File: src/rtl/uart_tx_fifo_seq.sv
// uart_tx_fifo_seq
// Byte FIFO feeding a UART transmitter, plus a small launch sequencer that
// pops one byte at a time, pulses uart_tx_start and tracks the UART busy
// handshake. It flags a sequencing error if busy never rises after a launch.

module uart_tx_fifo_seq #(
  parameter int DEPTH    = 16,
  parameter int ADDR_W   = 4,
  parameter int BUSY_TMO = 4
) (
  input  logic              clk,
  input  logic              rst,
  input  logic [7:0]        wr_data,
  input  logic              wr_en,
  output logic              full,
  output logic              empty,
  output logic [ADDR_W:0]   count,
  output logic              overflow,
  output logic              seq_err,
  output logic [7:0]        uart_tx_data,
  output logic              uart_tx_start,
  input  logic              uart_tx_busy
);

  // Timer only needs to count 0..BUSY_TMO-1 while waiting for busy.
  localparam int TMO_W = (BUSY_TMO > 2) ? $clog2(BUSY_TMO) : 1;

  typedef enum logic [1:0] {
    IDLE      = 2'd0,
    START     = 2'd1,
    WAIT_BUSY = 2'd2,
    WAIT_DONE = 2'd3
  } state_t;

  state_t              state_q, state_d;
  logic [7:0]          mem_q [DEPTH];
  logic [ADDR_W-1:0]   wr_ptr_q, rd_ptr_q;
  logic [ADDR_W:0]     count_q, count_d;
  logic [TMO_W-1:0]    tmo_q, tmo_d;
  logic                overflow_q;
  logic                seq_err_q;
  logic [7:0]          data_q;
  logic                full_s, empty_s, wr_ok_s, pop_s, tmo_hit_s;

  // Flags come straight from the registered occupancy count.
  assign full_s  = (count_q == (ADDR_W+1)'(DEPTH));
  assign empty_s = (count_q == {(ADDR_W+1){1'b0}});
  // A write while full is dropped, regardless of a same-cycle pop.
  assign wr_ok_s = wr_en & ~full_s;

  assign full          = full_s;
  assign empty         = empty_s;
  assign count         = count_q;
  assign overflow      = overflow_q;
  assign seq_err       = seq_err_q;
  assign uart_tx_data  = data_q;
  assign uart_tx_start = (state_q == START);

  // Sequencer next-state: pop in IDLE, pulse in START, then follow busy.
  always_comb begin
    state_d   = state_q;
    tmo_d     = tmo_q;
    pop_s     = 1'b0;
    tmo_hit_s = 1'b0;
    case (state_q)
      IDLE: begin
        if (!empty_s && !uart_tx_busy) begin
          pop_s   = 1'b1;
          state_d = START;
        end else begin
          state_d = IDLE;
        end
      end
      START: begin
        tmo_d   = {TMO_W{1'b0}};
        state_d = WAIT_BUSY;
      end
      WAIT_BUSY: begin
        if (uart_tx_busy) begin
          state_d = WAIT_DONE;
        end else if (tmo_q == TMO_W'(BUSY_TMO - 1)) begin
          // The launched byte is abandoned; the UART never acknowledged it.
          tmo_hit_s = 1'b1;
          state_d   = IDLE;
        end else begin
          tmo_d = tmo_q + TMO_W'(1);
        end
      end
      WAIT_DONE: begin
        if (!uart_tx_busy) begin
          state_d = IDLE;
        end else begin
          state_d = WAIT_DONE;
        end
      end
      default: state_d = IDLE;
    endcase
  end

  // Occupancy: write and pop in the same cycle cancel out.
  always_comb begin
    count_d = count_q;
    case ({wr_ok_s, pop_s})
      2'b10:   count_d = count_q + (ADDR_W+1)'(1);
      2'b01:   count_d = count_q - (ADDR_W+1)'(1);
      default: count_d = count_q;
    endcase
  end

  // Control state, pointers, launch data and sticky error flags.
  always_ff @(posedge clk or posedge rst) begin
    if (rst) begin
      state_q    <= IDLE;
      tmo_q      <= {TMO_W{1'b0}};
      count_q    <= {(ADDR_W+1){1'b0}};
      wr_ptr_q   <= {ADDR_W{1'b0}};
      rd_ptr_q   <= {ADDR_W{1'b0}};
      data_q     <= 8'h00;
      overflow_q <= 1'b0;
      seq_err_q  <= 1'b0;
    end else begin
      state_q <= state_d;
      tmo_q   <= tmo_d;
      count_q <= count_d;
      if (wr_ok_s) begin
        wr_ptr_q <= wr_ptr_q + ADDR_W'(1);
      end
      if (pop_s) begin
        rd_ptr_q <= rd_ptr_q + ADDR_W'(1);
        data_q   <= mem_q[rd_ptr_q];
      end
      if (wr_en && full_s) begin
        overflow_q <= 1'b1;
      end
      if (tmo_hit_s) begin
        seq_err_q <= 1'b1;
      end
    end
  end

  // Storage array; contents are don't-care after reset, so no reset here.
  always_ff @(posedge clk) begin
    if (wr_ok_s) begin
      mem_q[wr_ptr_q] <= wr_data;
    end
  end

endmodule

File: config.mk
export PLATFORM = asap7
export DESIGN_NAME = uart_tx_fifo_seq
export DESIGN_NICKNAME = d
export VERILOG_FILES = /design/src/rtl/uart_tx_fifo_seq.sv
export SDC_FILE = /design/constraint.sdc
export NUM_CORES = 1
export LEC_CHECK = 0
export BUFFER_PORTS_ARGS = -buffer_cell BUFx2_ASAP7_75t_R
export CORE_MARGIN = 2.5
export CORE_UTILIZATION = 45
export CORNER = WC
export CTS_BUF_LIST = BUFx4_ASAP7_75t_R BUFx8_ASAP7_75t_R
export DETAILED_ROUTE_END_ITERATION = 8
export GPL_TIMING_DRIVEN = 1
export PLACE_DENSITY = 0.65
export SYNTH_ARGS = -nofsm -noshare
export SYNTH_HDL_FRONTEND = slang
export SYNTH_SLANG_ARGS = --single-unit
File: constraint.sdc
# times in ps, capacitances in fF
create_clock -name clk -period 880 [get_ports clk]
set_input_delay 176 -clock clk [delete_from_list [all_inputs] [get_ports clk]]
set_output_delay 176 -clock clk [all_outputs]
set_load 0.5 [all_outputs]
File: asap7_excerpts/config.mk
# Some lines of asap7/config.mk
# A value set with ?= is a default, which the design's own settings replace.
export DONT_USE_CELLS          = *x1p*_ASAP7* *xp*_ASAP7*
export DONT_USE_CELLS          += SDF* ICG*
export PLACE_DENSITY ?= 0.60
export MIN_ROUTING_LAYER       ?= M2
export MIN_CLK_ROUTING_LAYER   ?= M4
export MAX_ROUTING_LAYER       ?= M7
File: asap7_excerpts/tech.lef
# Some lines of asap7/lef/asap7_tech_1x_201209.lef
LAYER M1
  TYPE ROUTING ;
  DIRECTION VERTICAL ;
  PITCH 0.036 ;
  WIDTH 0.018 ;
END M1
LAYER M2
  TYPE ROUTING ;
  DIRECTION HORIZONTAL ;
  WIDTH 0.018 ;
  PITCH 0.045 0.036 ;
END M2
LAYER M3
  TYPE ROUTING ;
  DIRECTION VERTICAL ;
  PITCH 0.036 ;
  WIDTH 0.018 ;
END M3
LAYER M4
  TYPE ROUTING ;
  DIRECTION HORIZONTAL ;
  PITCH 0.048 ;
  WIDTH 0.024 ;
END M4
LAYER M5
  TYPE ROUTING ;
  DIRECTION VERTICAL ;
  PITCH 0.048 ;
  WIDTH 0.024 ;
END M5
LAYER M6
  TYPE ROUTING ;
  DIRECTION HORIZONTAL ;
  PITCH 0.064 ;
  WIDTH 0.032 ;
END M6
LAYER M7
  TYPE ROUTING ;
  DIRECTION VERTICAL ;
  PITCH 0.064 ;
  WIDTH 0.032 ;
  TYPE ROUTING ;
  DIRECTION VERTICAL ;
END M7
# Some lines of asap7/lef/asap7sc7p5t_28_R_1x_220121a.lef
SITE asap7sc7p5t
  CLASS CORE ;
  SIZE 0.054 BY 0.270 ;
END asap7sc7p5t
File: asap7_excerpts/setRC.tcl
# Some lines of asap7/setRC.tcl
# kohm/um and fF/um, for estimates until the routed wires are extracted.
set_layer_rc -layer M2 -resistance 4.62311E-02 -capacitance 1.84542E-01
set_layer_rc -layer M3 -resistance 3.63251E-02 -capacitance 1.53955E-01
set_layer_rc -layer M4 -resistance 2.03083E-02 -capacitance 1.89434E-01
set_layer_rc -layer M5 -resistance 1.93005E-02 -capacitance 1.71593E-01
set_layer_rc -layer M6 -resistance 1.18619E-02 -capacitance 1.76146E-01
set_layer_rc -layer M7 -resistance 1.25311E-02 -capacitance 1.47030E-01
set_wire_rc -signal -resistance 3.23151E-02 -capacitance 1.73323E-01
set_wire_rc -clock -resistance 5.13971E-02 -capacitance 1.44549E-01
File: asap7_excerpts/cells.lib
/* An excerpt, not the whole library; the values are those that the flow read. It holds, for a
   selection of cell families, the type with the most instances after synthesis of run 1. Some cells
   of the worst setup path after layout of run 1 are included. Delay tables are given for some arcs
   of that path. Of an arc's conditions, only those that set its delay on the path are kept. Units
   and nominal conditions, the same in each file, are given once. Other cells, attributes and tables
   are omitted. */
/* asap7/lib/NLDM/asap7sc7p5t_AO_RVT_SS_nldm_211120.lib.gz */
library (asap7sc7p5t_AO_RVT_SS_nldm_211120) {
  delay_model : table_lookup;
  capacitive_load_unit (1,ff);
  leakage_power_unit : "1pW";
  time_unit : "1ps";
  voltage_unit : "1V";
  nom_temperature : 100;
  nom_voltage : 0.63;
  operating_conditions (PVT_0P63V_100C) {
    process : 1;
    temperature : 100;
    voltage : 0.63;
  }
  cell (AO21x1_ASAP7_75t_R) {
    area : 0.08748;
    leakage_power () {
      value : 1595.57;
    }
    pin (Y) {
      direction : output;
      function : "(A1 * A2) + (B)";
      max_capacitance : 46.08;
    }
    pin (A1) {
      direction : input;
      capacitance : 0.514506;
    }
    pin (A2) {
      direction : input;
      capacitance : 0.528252;
    }
    pin (B) {
      direction : input;
      capacitance : 0.529141;
    }
  }
}
/* asap7/lib/NLDM/asap7sc7p5t_INVBUF_RVT_SS_nldm_220122.lib.gz */
library (asap7sc7p5t_INVBUF_RVT_SS_nldm_211120) {
  cell (INVx1_ASAP7_75t_R) {
    area : 0.04374;
    leakage_power () {
      value : 707.158;
    }
    pin (Y) {
      direction : output;
      function : "!A";
      max_capacitance : 46.08;
    }
    pin (A) {
      direction : input;
      capacitance : 0.578766;
    }
  }
}
/* asap7/lib/NLDM/asap7sc7p5t_SEQ_RVT_SS_nldm_220123.lib */
library (asap7sc7p5t_SEQ_RVT_SS_nldm_220123) {
  cell (DFFHQNx1_ASAP7_75t_R) {
    area : 0.2916;
    leakage_power () {
      value : 3148.24;
    }
    pin (QN) {
      direction : output;
      function : "IQN";
      max_capacitance : 46.08;
    }
    pin (CLK) {
      direction : input;
      capacitance : 0.446638;
    }
    pin (D) {
      direction : input;
      capacitance : 0.524726;
    }
    ff (IQN,IQNN) {
      clocked_on : "CLK";
      next_state : "!D";
    }
  }
}
/* asap7/lib/NLDM/asap7sc7p5t_SIMPLE_RVT_SS_nldm_211120.lib.gz */
library (asap7sc7p5t_SIMPLE_RVT_SS_nldm_211120) {
  lu_table_template (delay_template_7x7_x1) {
    variable_1 : input_net_transition;
    variable_2 : total_output_net_capacitance;
  }
  cell (AND2x2_ASAP7_75t_R) {
    area : 0.08748;
    leakage_power () {
      value : 2258.46;
    }
    pin (Y) {
      direction : output;
      function : "(A * B)";
      max_capacitance : 92.16;
    }
    pin (A) {
      direction : input;
      capacitance : 0.447496;
    }
    pin (B) {
      direction : input;
      capacitance : 0.490388;
    }
  }
  cell (AND5x2_ASAP7_75t_R) {
    area : 0.2916;
    pin (Y) {
      direction : output;
      function : "(A * B * C * D * E)";
      max_capacitance : 368.64;
      timing () {
        related_pin : "E";
        timing_sense : positive_unate;
        timing_type : combinational;
        cell_fall (delay_template_7x7_x1) {
          index_1 ("5, 10, 20, 40, 80, 160, 320");
          index_2 ("5.76, 11.52, 23.04, 46.08, 92.16, 184.32, 368.64");
          values ( \
            "54.0356, 69.3379, 98.1731, 154.711, 266.892, 490.425, 936.873", \
            "55.6332, 70.9445, 99.7902, 156.331, 268.52, 492.049, 938.508", \
            "59.0168, 74.3137, 103.165, 159.7, 271.884, 495.418, 941.876", \
            "66.7315, 81.8753, 110.865, 167.374, 279.483, 503.11, 949.495", \
            "80.6855, 95.8884, 124.742, 181.253, 293.434, 516.968, 963.431", \
            "103.632, 119.037, 147.864, 204.346, 316.524, 540.157, 986.544", \
            "134.644, 150.618, 179.659, 236.263, 348.406, 572.089, 1018.47" \
          );
        }
      }
    }
    pin (A) {
      direction : input;
      capacitance : 0.930814;
    }
    pin (B) {
      direction : input;
      capacitance : 0.885103;
    }
    pin (C) {
      direction : input;
      capacitance : 0.912315;
    }
    pin (D) {
      direction : input;
      capacitance : 0.881985;
    }
    pin (E) {
      direction : input;
      capacitance : 0.86807;
    }
  }
  cell (FAx1_ASAP7_75t_R) {
    area : 0.20412;
    pin (CON) {
      direction : output;
      function : "(!A * !B) + (!A * !CI) + (!B * !CI)";
      max_capacitance : 46.08;
      timing () {
        related_pin : "CI";
        timing_sense : negative_unate;
        timing_type : combinational;
        when : "(A * !B)";
        cell_fall (delay_template_7x7_x1) {
          index_1 ("5, 10, 20, 40, 80, 160, 320");
          index_2 ("0.72, 1.44, 2.88, 5.76, 11.52, 23.04, 46.08");
          values ( \
            "19.9923, 26.496, 39.2845, 64.6904, 115.389, 216.713, 419.268", \
            "21.6189, 28.1491, 41.0496, 66.4891, 117.19, 218.527, 421.116", \
            "24.8813, 31.3667, 44.2687, 69.6948, 120.448, 221.717, 424.262", \
            "31.6799, 38.2585, 50.8605, 76.6521, 127.26, 228.32, 430.818", \
            "41.8858, 50.4605, 65.0699, 90.5809, 140.909, 242.211, 444.273", \
            "55.2905, 67.4817, 86.9333, 118.223, 169.359, 269.178, 472.387", \
            "73.302, 89.2543, 116.497, 158.788, 222.967, 325.665, 527.558" \
          );
        }
      }
    }
    pin (SN) {
      direction : output;
      function : "(A * B * !CI) + (A * !B * CI) + (!A * B * CI) + (!A * !B * !CI)";
      max_capacitance : 46.08;
    }
    pin (A) {
      direction : input;
      capacitance : 1.68142;
    }
    pin (B) {
      direction : input;
      capacitance : 1.83977;
    }
    pin (CI) {
      direction : input;
      capacitance : 1.3961;
    }
  }
  cell (NOR2x1_ASAP7_75t_R) {
    area : 0.08748;
    leakage_power () {
      value : 1352.53;
    }
    pin (Y) {
      direction : output;
      function : "(!A * !B)";
      max_capacitance : 46.08;
    }
    pin (A) {
      direction : input;
      capacitance : 0.940205;
    }
    pin (B) {
      direction : input;
      capacitance : 0.955654;
    }
  }
  cell (OR4x2_ASAP7_75t_R) {
    area : 0.11664;
    pin (Y) {
      direction : output;
      function : "(A) + (B) + (C) + (D)";
      max_capacitance : 92.16;
      timing () {
        related_pin : "D";
        timing_sense : positive_unate;
        timing_type : combinational;
        cell_fall (delay_template_7x7_x1) {
          index_1 ("5, 10, 20, 40, 80, 160, 320");
          index_2 ("1.44, 2.88, 5.76, 11.52, 23.04, 46.08, 92.16");
          values ( \
            "70.5259, 77.8506, 89.2676, 107.513, 138.646, 196.031, 308.098", \
            "71.624, 78.9648, 90.3774, 108.695, 139.78, 197.124, 309.219", \
            "73.4772, 80.8113, 92.2387, 110.545, 141.662, 198.991, 311.07", \
            "76.6052, 83.9316, 95.3649, 113.635, 144.793, 202.13, 314.197", \
            "82.3761, 89.707, 101.082, 119.359, 150.543, 207.926, 319.977", \
            "90.5438, 98.1968, 110.003, 128.735, 160.209, 217.711, 329.719", \
            "102.34, 110.359, 122.743, 142.37, 174.654, 232.854, 345.118" \
          );
        }
      }
    }
    pin (A) {
      direction : input;
      capacitance : 0.552405;
    }
    pin (B) {
      direction : input;
      capacitance : 0.507768;
    }
    pin (C) {
      direction : input;
      capacitance : 0.505396;
    }
    pin (D) {
      direction : input;
      capacitance : 0.523285;
    }
  }
}
# Use of the excerpt's cells after synthesis of run 1

Instances and area:

| cell             | count | area (um2) |
|---|---|---|
| AO21x1           | 175   | 15.309 |
| DFFHQNx1         | 128   | 37.325 |
| NOR2x1           | 125   | 10.935 |
| AND2x2           | 55    | 4.811 |
| INVx1            | 45    | 1.968 |
| AND5x2           | 8     | 2.333 |
| FAx1             | 2     | 0.408 |
| OR4x2            | 1     | 0.117 |
| other types (31) | 238   | 33.490 |
| all cells        | 777   | 106.696 |

# Worst setup path after layout of run 1, arc by arc

Loads are pin plus wire capacitance. Wire resistance can move a delay away from a plain table lookup.

Path type: register to register
Launch clock arrival: 116.6 ps

Arcs:

| cell        | pins    | edges      | input wire delay (ps) | slew at the input (ps) | load capacitance (fF) | cell delay (ps) |
|---|---|---|---|---|---|---|
| DFFASRHQNx1 | CLK->QN | rise->fall | 0.0                   | 27.4                   | 3.90                  | 119.1 |
| AND5x2      | E->Y    | fall->fall | 0.4                   | 71.9                   | 2.60                  | 69.4 |
| OR4x2       | D->Y    | fall->fall | 0.3                   | 22.7                   | 12.97                 | 114.1 |
| NOR2x1      | A->Y    | fall->rise | 0.7                   | 89.3                   | 4.90                  | 61.5 |
| FAx1        | CI->CON | rise->fall | 0.2                   | 87.7                   | 1.40                  | 51.6 |
| INVx1       | A->Y    | fall->rise | 0.1                   | 58.3                   | 2.16                  | 36.8 |
| FAx1        | CI->CON | rise->fall | 0.2                   | 46.1                   | 1.33                  | 39.0 |
| INVx1       | A->Y    | fall->rise | 0.1                   | 56.8                   | 0.64                  | 22.0 |
| AND3x1      | A->Y    | rise->rise | 0.1                   | 25.5                   | 0.56                  | 36.7 |
| AO21x1      | B->Y    | rise->rise | 0.0                   | 20.2                   | 0.98                  | 26.8 |
| XNOR2x2     | B->Y    | rise->rise | 0.1                   | 22.6                   | 0.65                  | 34.6 |

Data arrival time: 730.7 ps
Data required time: 971.8 ps
Path slack: 241.1 ps

==> flow_summary_export.csv, run 1 <==
group,metric,value,unit
yosys,syn_area,107,µm²
die,io_pins,30,
die,initial_core_util,0.460,
clocking,cts_max_path_buffers,2,
die,dieArea,416,µm²
yosys,netlist.area_leader.share,0.350,
run_status,status,"finished, final reports clean",
setup_path,crit_fanout,15,
setup_path,worstPathCellList,"AND5x2, OR4x2, NOR2x1, FAx1, INVx1, FAx1, INVx1, AND3x1, AO21x1, XNOR2x2",
grt,overflow,0,
timing,period_needed,639,ps
setup_path,cp_slowest_stage_delay,119,ps
finish,final_core_util,0.483,
run,cap_violations,0,
timing,post-route-period-util,0.726,
clocking,clock-root-buffer,"BUFx4",
route,m2Wirelength,876,µm
finish,multiInputGateArea,50.7,µm²
timing,fin_worst_skew,7.87,ps
finish,seqCellArea,47.6,µm²
clocking,clock_latency,117,ps
route,vias_per_cell,7.34,
clocking,cts_resized,0,
timing,maxSlewHeadroom,0.141,
route,num_vias,6738,
route,highest_layer,"M5",
finish,drive_above_1_share,0.232,
clocking,cts_tree,"built",
timing,rsz0062_at_grt,"no",
setup_path,critPathRequiredTime,972,ps
die,die_h,20.4,µm
setup_path,cp_slowest_cell,"DFFASRHQNx1",
yosys,synthCells,777,
die,core-area,232,µm²
route,wl,2100,µm
grt,grt_pass1_wl,3270,µm
grt,grt_pass1_vias,6120,
timing,hold_violations,0,
power,p_per_area,8080,mW/mm²
yosys,postSynthAreaPerCell,0.137,µm²
setup_path,cp_top_family,"simple AND/OR/NAND/NOR gates",
clocking,cts_hold_buf,0,
clocking,cts_made_buffers,17,
timing,tightest_slew,275,ps
yosys,dominantRegCellSynth,"DFFHQNx1",
timing,max_freq,1570,MHz
die,die_x,20.4,µm
placed_design,place.gp.congestion,0.542,
yosys,yosysWarnings,1,
worst_hold_path,hold_path_class,"reg -> reg",
route,dr.pass1.iters,3,
clocking,numClockSinks,155,
yosys,yosysSeqAreaShare,0.446,
setup_path,cp.buffers_inverters,2,
grt,groute.usage.overall,0.0618,
yosys,yosysUniqueCellTypes,39,
clocking,cts_htree_levels,4,
yosys,synthTopCellsByArea,"DFFHQNx1, AO21x1, NOR2x1",
route,ant_nets,0,
setup_path,cp.arrival,731,ps
power,vdd_ir_drop_max,2.26,mV
yosys,synth_top_cell_by_area,"DFFHQNx1",
route,avgRoutedWirePerCell,2.29,µm
finish,fillers,1121,
finish,layout.nets,807,
yosys,synth_seq_cells,155,
setup_path,cp-start-kind,"register",
timing,drv_slew,0,
placed_design,dp_hpwl,1400,µm
clocking,cts.repair_timing.setup_buffer_count,0,
finish,layout_common_cells,"AO21x1, DFFHQNx1, NOR2x1, AND2x2, INVx1",
finish,area_growth,4.93,%
route,drc,0,
placed_design,portBuffers,29,
die,rows,56,
setup_path,cp-end-kind,"register",
yosys,async_flop_share,0.174,
timing,tns,0,ps
route,drt_iter0_drc,149,
grt,grt_max_degree,48,
finish,final_common_cell,"AO21x1",
finish,diodes,0,
route,m4_length,138,µm
clocking,clkTransAtPathRegs,27,ps
setup_path,worstSetupPathType,"reg -> reg",
route,m3_length,1050,µm
power,power.leakage,1100,nW
timing,setup_viol_count_final,0,
==> worst register-to-register path: stages, from the launching register on <==
cell,delay [ps]
DFFASRHQNx1,119
AND5x2,70
OR4x2,114
NOR2x1,62
FAx1,52
INVx1,37
FAx1,39
INVx1,22
AND3x1,37
AO21x1,27
XNOR2x2,35
==> layer usage <==
layer,global-route usage,vias up
M3,0.126,285
M6,0,0
M5,0.0161,0
M2,0.141,3803
M4,0.0159,32
M7,0,-
M1,-,2618
==> state kept, by name (all words and copies together) (netlist names) <==
signal	count
count	5
mem_q	128
seq_err	1
overflow	1
state_q	2
uart_tx_data	8
wr_ptr_q	4
rd_ptr_q	4
tmo_q	2
==> kinds of logic after synthesis <==
group / share of synthesized area
compound gates: 0.230
other cells: 0.000410
fa+ha+maj: 0.00383
xor+xnor: 0.0150
flops: 0.446
simple gates: 0.227
buf+inv: 0.0783
==> layout make-up <==
cell class,instances,area share
tie cells,27,0.0105
clock inverters,15,0.0164
inverters,46,0.0184
flip-flops and latches,155,0.425
well taps,112,0.0292
multi-input cells,513,0.453
repair buffers,33,0.0216
clock buffers,17,0.0259
==> synthesized netlist by cell type (2+ instances only) <==
cell,instances
AO21x1,175
DFFHQNx1,128
NOR2x1,125
AND2x2,55
INVx1,45
NAND2x1,30
DFFASRHQNx1,27
BUFx2,25
OA211x2,16
BUFx3,12
OA21x2,12
AND3x1,11
BUFx6f,11
OR3x1,11
XNOR2x2,10
AO221x1,9
AND5x2,8
AOI22x1,8
OAI22x1,8
AND4x1,7
AO21x2,7
AO221x2,7
BUFx4f,7
BUFx8,4
OAI21x1,3
BUFx5,2
FAx1,2
==> where the power goes <==
group          switching, mW  internal [mW]
clock network         0.0674         0.0575
logic                  0.169          0.216
registers             0.0729          0.321
==> path summary, 6_finish.rpt <==
kind / startpoint / end / slack [ps] / cells after the start
hold / removal: mem_q[13][3] / mem_q[13][3] / 78 / 1
hold reg to reg: mem_q[13][3] / mem_q[13][3] / 78 / 1
max in group asynchronous: rst / rd_ptr_q[0] / 722 / 2
setup reg to reg: count[3] / count[3] / 241 / 10
setup / recovery: count[3] / count[3] / 241 / 10
min in group asynchronous: rst / count[4] / 105 / 2
==> per-stage QoR <==
step	area (µm²)	setup WS (ps)	total power, mW	hold WS, ps	std cells
floorplan	108	308	0.748	74.3	803
global placement	107	232	0.778	76.5	886
detailed placement	107	218	0.784	77.6	886
CTS	112	242	0.907	77.9	918
global route	112	217	0.937	81.1	918
finish	112	241	0.904	77.6	918
Power figures use the tool's default switching activity.
==> run 2, diff against run 1 <==
ABC_AREA = 1   (was default)
clock period = 620 ps   (was 880 ps; I/O delays follow)
==> run 2 against run 1 <==
  * Hold slack worse by 39 ps
  * Critical endpoint unchanged
  * Clock skew up 2.8 ps
  * Synthesized cell count increased by 18%
  * Highest routed layer unchanged
==> flow_summary_export.csv, run 2 <==
group,metric,value,unit
power,pwr-share-seq,0.390,
grt,grt_pass1_wl,3580,µm
clocking,cts_hold_buf,0,
setup_path,cp-end-kind,"register",
power,p_per_area,10400,mW/mm²
yosys,yosysUniqueCellTypes,32,
timing,hold_violations,0,
timing,rsz0062_at_grt,"no",
die,dieArea,460,µm²
setup_path,critPathRequiredTime,713,ps
setup_path,worstSetupPathType,"reg -> reg",
timing,drv_slew,0,
timing,period_needed,574,ps
setup_path,crit_fanout,4,
run,cap_violations,0,
die,die_x,21.4,µm
timing,setup_viol_count_final,0,
route,dr.pass1.iters,4,
grt,groute.usage.overall,0.0613,
die,initial_core_util,0.459,
clocking,cts.repair_timing.setup_buffer_count,0,
route,highest_layer,"M5",
clocking,cts_max_path_buffers,2,
setup_path,cp_common_cell,"INVx1",
setup_path,cp.arrival,667,ps
finish,final_common_cell,"OAI21x1",
setup_path,cp_top_family,"simple AND/OR/NAND/NOR gates",
yosys,async_flop_share,0.174,
finish,drive_above_1_share,0.145,
die,die_h,21.4,µm
die,io_pins,30,
timing,tns,0,ps
yosys,synth_seq_cells,155,
finish,layout.nets,965,
yosys,syn_area,122,µm²
yosys,yosysSeqAreaShare,0.391,
route,drt_iter0_drc,78,
yosys,synth_top_cell_by_area,"DFFHQNx1",
route,ant_nets,0,
power,pwr-share-clk,0.131,
power,vdd_ir_drop_max,5.17,mV
route,m4_length,157,µm
timing,fin_worst_skew,10.7,ps
power,power.leakage,1260,nW
finish,largest_reg_flops,128,
timing,max_freq,1740,MHz
yosys,dominantRegCellSynth,"DFFHQNx1",
clocking,cts_tree,"built",
route,avgRoutedWirePerCell,2.10,µm
grt,grt_max_degree,53,
finish,layout_common_cells,"OAI21x1, INVx1, DFFHQNx1, NAND2x1, AOI21x1",
die,rows,60,
route,drc,0,
yosys,synthCells,915,
power,p_switching,0.573,mW
placed_design,place.gp.congestion,0.536,
power,combPwrFrac,0.479,
yosys,yosysWarnings,1,
timing,post-route-period-util,0.926,
power,switching_share,0.429,
setup_path,cp-start-kind,"register",
grt,overflow,0,
grt,grt_pass1_vias,6502,
clocking,clock_latency,120,ps
finish,fillers,1352,
route,vias_per_cell,6.84,
timing,tightest_slew,218,ps
yosys,netlist.area_leader.share,0.307,
placed_design,dp_hpwl,1570,µm
yosys,yosysMostFrequentCell,"OAI21x1",
clocking,numClockSinks,155,
clocking,clock-root-buffer,"BUFx4",
run_status,status,"finished, final reports clean",
placed_design,place_ws,20.1,ps
finish,final_core_util,0.486,
clocking,cts_made_buffers,17,
yosys,synthTopCellsByArea,"DFFHQNx1, OAI21x1, DFFASRHQNx1",
route,m3_length,1120,µm
route,wl,2280,µm
route,m2Wirelength,971,µm
yosys,synthTopCellsByCount,"OAI21x1, INVx1, DFFHQNx1, NAND2x1, AOI21x1",
route,num_vias,7410,
setup_path,cp.buffers_inverters,3,
finish,diodes,0,
setup_path,worstPathCellList,"AND2x2, NAND2x1, OAI21x1, NAND2x1, INVx1, FAx1, INVx1, FAx1, INVx1, AOI21x1, NOR3x1, NOR2x1",
setup_path,cp_slowest_stage_delay,114,ps
die,core-area,265,µm²
placed_design,portBuffers,29,
finish,top_register,"mem_q",
setup_path,cp_slowest_cell,"DFFASRHQNx1",
setup_path,rrSetupSlack,46,ps
power,p_int,0.762,mW
clocking,cts_htree_levels,4,
clocking,clkTransAtPathRegs,29,ps
clocking,cts_resized,0,
timing,maxSlewHeadroom,0.318,
worst_hold_path,hold_path_class,"in -> reg",
finish,area_growth,5.83,%
yosys,postSynthAreaPerCell,0.133,µm²
timing,finalWorstSetupSlack,45.7,ps
-- run 2: cell types whose count changed in the layout (fill, tap and decap cells not counted), sizes merged, moves of 75 or more --
cell   change
NOR2      -83
INV      +110
AO21     -161
OAI21    +223
AOI21     +75
NAND2     +92
-- run 2: logic make-up after synthesis --
logic type,Yosys count,synth area share
AOI/OAI and AO/OA,343,0.328
adders and majority gates,2,0.00336
and+or+nand+nor,194,0.160
xor gates and xnor gates,9,0.0119
other,1,0.000360
buffers and inverters,211,0.105
DFF,155,0.391
-- run 2: final cells by class --
class                   instances  area, µm²  area share
multi-input cells             548       61.2       0.476
flip-flops and latches        155       47.6       0.369
inverters                     158       7.17      0.0557
well taps                     120       3.50      0.0272
repair buffers                 44       3.46      0.0268
clock buffers                  18       3.08      0.0239
clock inverters                13       1.56      0.0121
tie cells                      27       1.18     0.00917
-- run 2: worst paths after layout --
check | startpoint | endpoint | cells past startpoint
max | count[3] | count[3] | 12
min | uart_tx_busy | state_q[0] | 2
max reg2reg | count[3] | count[3] | 12
min reg2reg | mem_q[7][4] | mem_q[7][4] | 1
max in group asynchronous | rst | wr_ptr_q[0] | 2
min in group asynchronous | rst | uart_tx_data[3] | 2
-- run 2: per-layer routing --
metal	GRT usage	vias to the layer above
M2	0.147	4178
M7	0	-
M5	0.0117	0
M1	-	2959
M4	0.0151	32
M3	0.123	241
M6	0	0
-- run 2: power groups by stage --
stage / logic (mW) / registers [mW] / clock network, mW
4_1_cts: 0.647 / 0.521 / 0.177
2_1_floorplan: 0.583 / 0.520 / 0
3_5_place_dp: 0.647 / 0.530 / 0
6_report: 0.641 / 0.521 / 0.175
5_1_grt: 0.682 / 0.528 / 0.185
3_3_place_gp: 0.642 / 0.529 / 0
-- run 2: through the flow --
step	power, mW	cell area [µm²]	std cells	hold WS, ps
floorplan	1.10	123	941	72.9
global placement	1.17	124	1052	75.1
detailed placement	1.18	124	1052	75.9
CTS	1.35	129	1083	35.2
global route	1.39	129	1083	30.8
finish	1.34	129	1083	38.9
==> run 3, diff against run 2 <==
BUFFER_PORTS_ARGS = -buffer_cell BUFx3_ASAP7_75t_R   (was -buffer_cell BUFx2_ASAP7_75t_R)
clock period = 556 ps   (was 620 ps; I/O delays follow)
==> run 3 against run 2 <==
  * Die area is the same
  * First-iteration DRC count grew 14%
  * Final cell count grew 1.4%
  * Sequential power grew 12%
  * Via count grew 1.4%
  * Global-route usage grew 0.23 points
  * Hold slack lost 19 ps
  * Register-to-register slack lost 17 ps
  * Clock power grew 19%
  * Highest routed layer unchanged
  * Clock-buffer cell count is the same
  * Core utilization grew 1.2 points
  * Critical path depth is the same
  * Critical path type unchanged
==> flow_summary_export.csv, run 3 (synthesis gave the netlist of run 2 again) <==
group,metric,value,unit
power,power.leakage,1310,nW
run,cap_violations,0,
finish,layout.nets,979,
timing,period_needed,527,ps
setup_path,cp.arrival,623,ps
placed_design,portBuffers,29,
clocking,cts_max_path_buffers,2,
setup_path,worstSetupPathType,"reg -> reg",
timing,fin_worst_skew,11.7,ps
route,m4_length,190,µm
finish,top_register,"mem_q",
setup_path,cp_slowest_cell,"DFFASRHQNx1",
die,rows,60,
grt,grt_pass1_wl,3690,µm
grt,grt_pass1_vias,6639,
clocking,clkTransAtPathRegs,30,ps
timing,max_freq,1900,MHz
timing,hold_violations,0,
route,wl,2360,µm
run_status,status,"finished, final reports clean",
die,core-area,265,µm²
placed_design,place.gp.congestion,0.538,
setup_path,critPathRequiredTime,652,ps
finish,largest_reg_flops,128,
clocking,clock_latency,120,ps
finish,diodes,0,
clocking,cts_made_buffers,17,
setup_path,cp_slowest_stage_delay,114,ps
die,dieArea,460,µm²
grt,grt_max_degree,44,
setup_path,crit_fanout,3,
placed_design,dp_hpwl,1660,µm
route,dr.pass1.iters,3,
route,num_vias,7511,
route,ant_nets,0,
die,io_pins,30,
finish,layout_common_cells,"OAI21x1, INVx1, DFFHQNx1, NAND2x1, AOI21x1",
timing,post-route-period-util,0.948,
route,vias_per_cell,6.84,
timing,setup_viol_count_final,0,
power,vdd_ir_drop_max,6.55,mV
grt,overflow,0,
timing,rsz0062_at_grt,"no",
die,die_x,21.4,µm
power,total_power,1.52,mW
finish,final_common_cell,"OAI21x1",
die,initial_core_util,0.459,
route,m2Wirelength,1000,µm
clocking,numClockSinks,155,
grt,groute.usage.overall,0.0636,
clocking,cts_htree_levels,4,
finish,area_growth,8.34,%
clocking,cts_tree,"built",
setup_path,worstPathCellList,"AND2x2, NAND2x2, OAI21x1, NAND2x1, INVx2, FAx1, INVx1, FAx1, INVx1, AOI21x1, NOR3x1, NOR2x1",
timing,tns,0,ps
route,avgRoutedWirePerCell,2.15,µm
route,drc,0,
clocking,cts_hold_buf,0,
setup_path,cp.buffers_inverters,3,
setup_path,cp-start-kind,"register",
timing,drv_slew,0,
route,drt_iter0_drc,89,
setup_path,cp_top_family,"simple AND/OR/NAND/NOR gates",
finish,drive_above_1_share,0.161,
worst_hold_path,hold_path_class,"in -> reg",
timing,tightest_slew,246,ps
route,m3_length,1130,µm
die,die_h,21.4,µm
timing,maxSlewHeadroom,0.231,
power,p_per_area,11500,mW/mm²
clocking,clock-root-buffer,"BUFx4",
setup_path,cp-end-kind,"register",
route,highest_layer,"M5",
## run 3: path summary, 6_finish.rpt
kind | startpoint | to | slack, ps | cells after the start
max | count[3] | count[3] | 29 | 12
min | wr_en | overflow | 20 | 2
max reg2reg | count[3] | count[3] | 29 | 12
min reg2reg | mem_q[7][4] | mem_q[7][4] | 75 | 1
max in group asynchronous | rst | state_q[0] | 474 | 2
min in group asynchronous | rst | overflow | 27 | 2
## run 3: timing repair
item / in CTS / in global routing
pin swaps: 0 / 5
endpoints found under the hold margin: 0 / 0
setup buffers: 2 / 3
setup endpoints to repair: 1 / 1
resized for setup: 0 / 0
## run 3: per-layer routing
metal | vias to the layer above | track usage
M4 | 33 | 0.0172
M7 | - | 0
M1 | 2989 | -
M5 | 0 | 0.0133
M2 | 4182 | 0.155
M6 | 0 | 0
M3 | 307 | 0.123
## run 3: final cells by class
| type | count | area [µm²] |
|---|---|---|
| multi-input cells | 548 | 61.3 |
| flip-flops and latches | 155 | 47.6 |
| well taps | 120 | 3.50 |
| inverters | 158 | 7.19 |
| repair buffers | 58 | 4.97 |
| clock inverters | 14 | 3.11 |
| fillers | 1327 | 133 |
| tie cells | 27 | 1.18 |
| clock buffers | 18 | 3.00 |
## run 3: where the power goes
group	switching, mW	internal, mW
combinational	0.464	0.267
clock	0.112	0.0951
sequential	0.0805	0.501
total	0.656	0.864
## run 3: per-stage QoR
step | instances | worst slack, ps | utilization | cell area, µm² | hold slack, ps
2_1_floorplan | 941 | -10.8 | - | 123 | 72.9
3_3_place_gp | 1061 | 2.21 | 0.473 | 125 | 75.3
3_5_place_dp | 1061 | -3.07 | 0.473 | 125 | 75.9
4_1_cts | 1095 | 8.09 | 0.496 | 132 | 18.6
5_1_grt | 1098 | 4.99 | 0.497 | 132 | 14.7
6_report | 1098 | 28.9 | 0.497 | 132 | 19.8
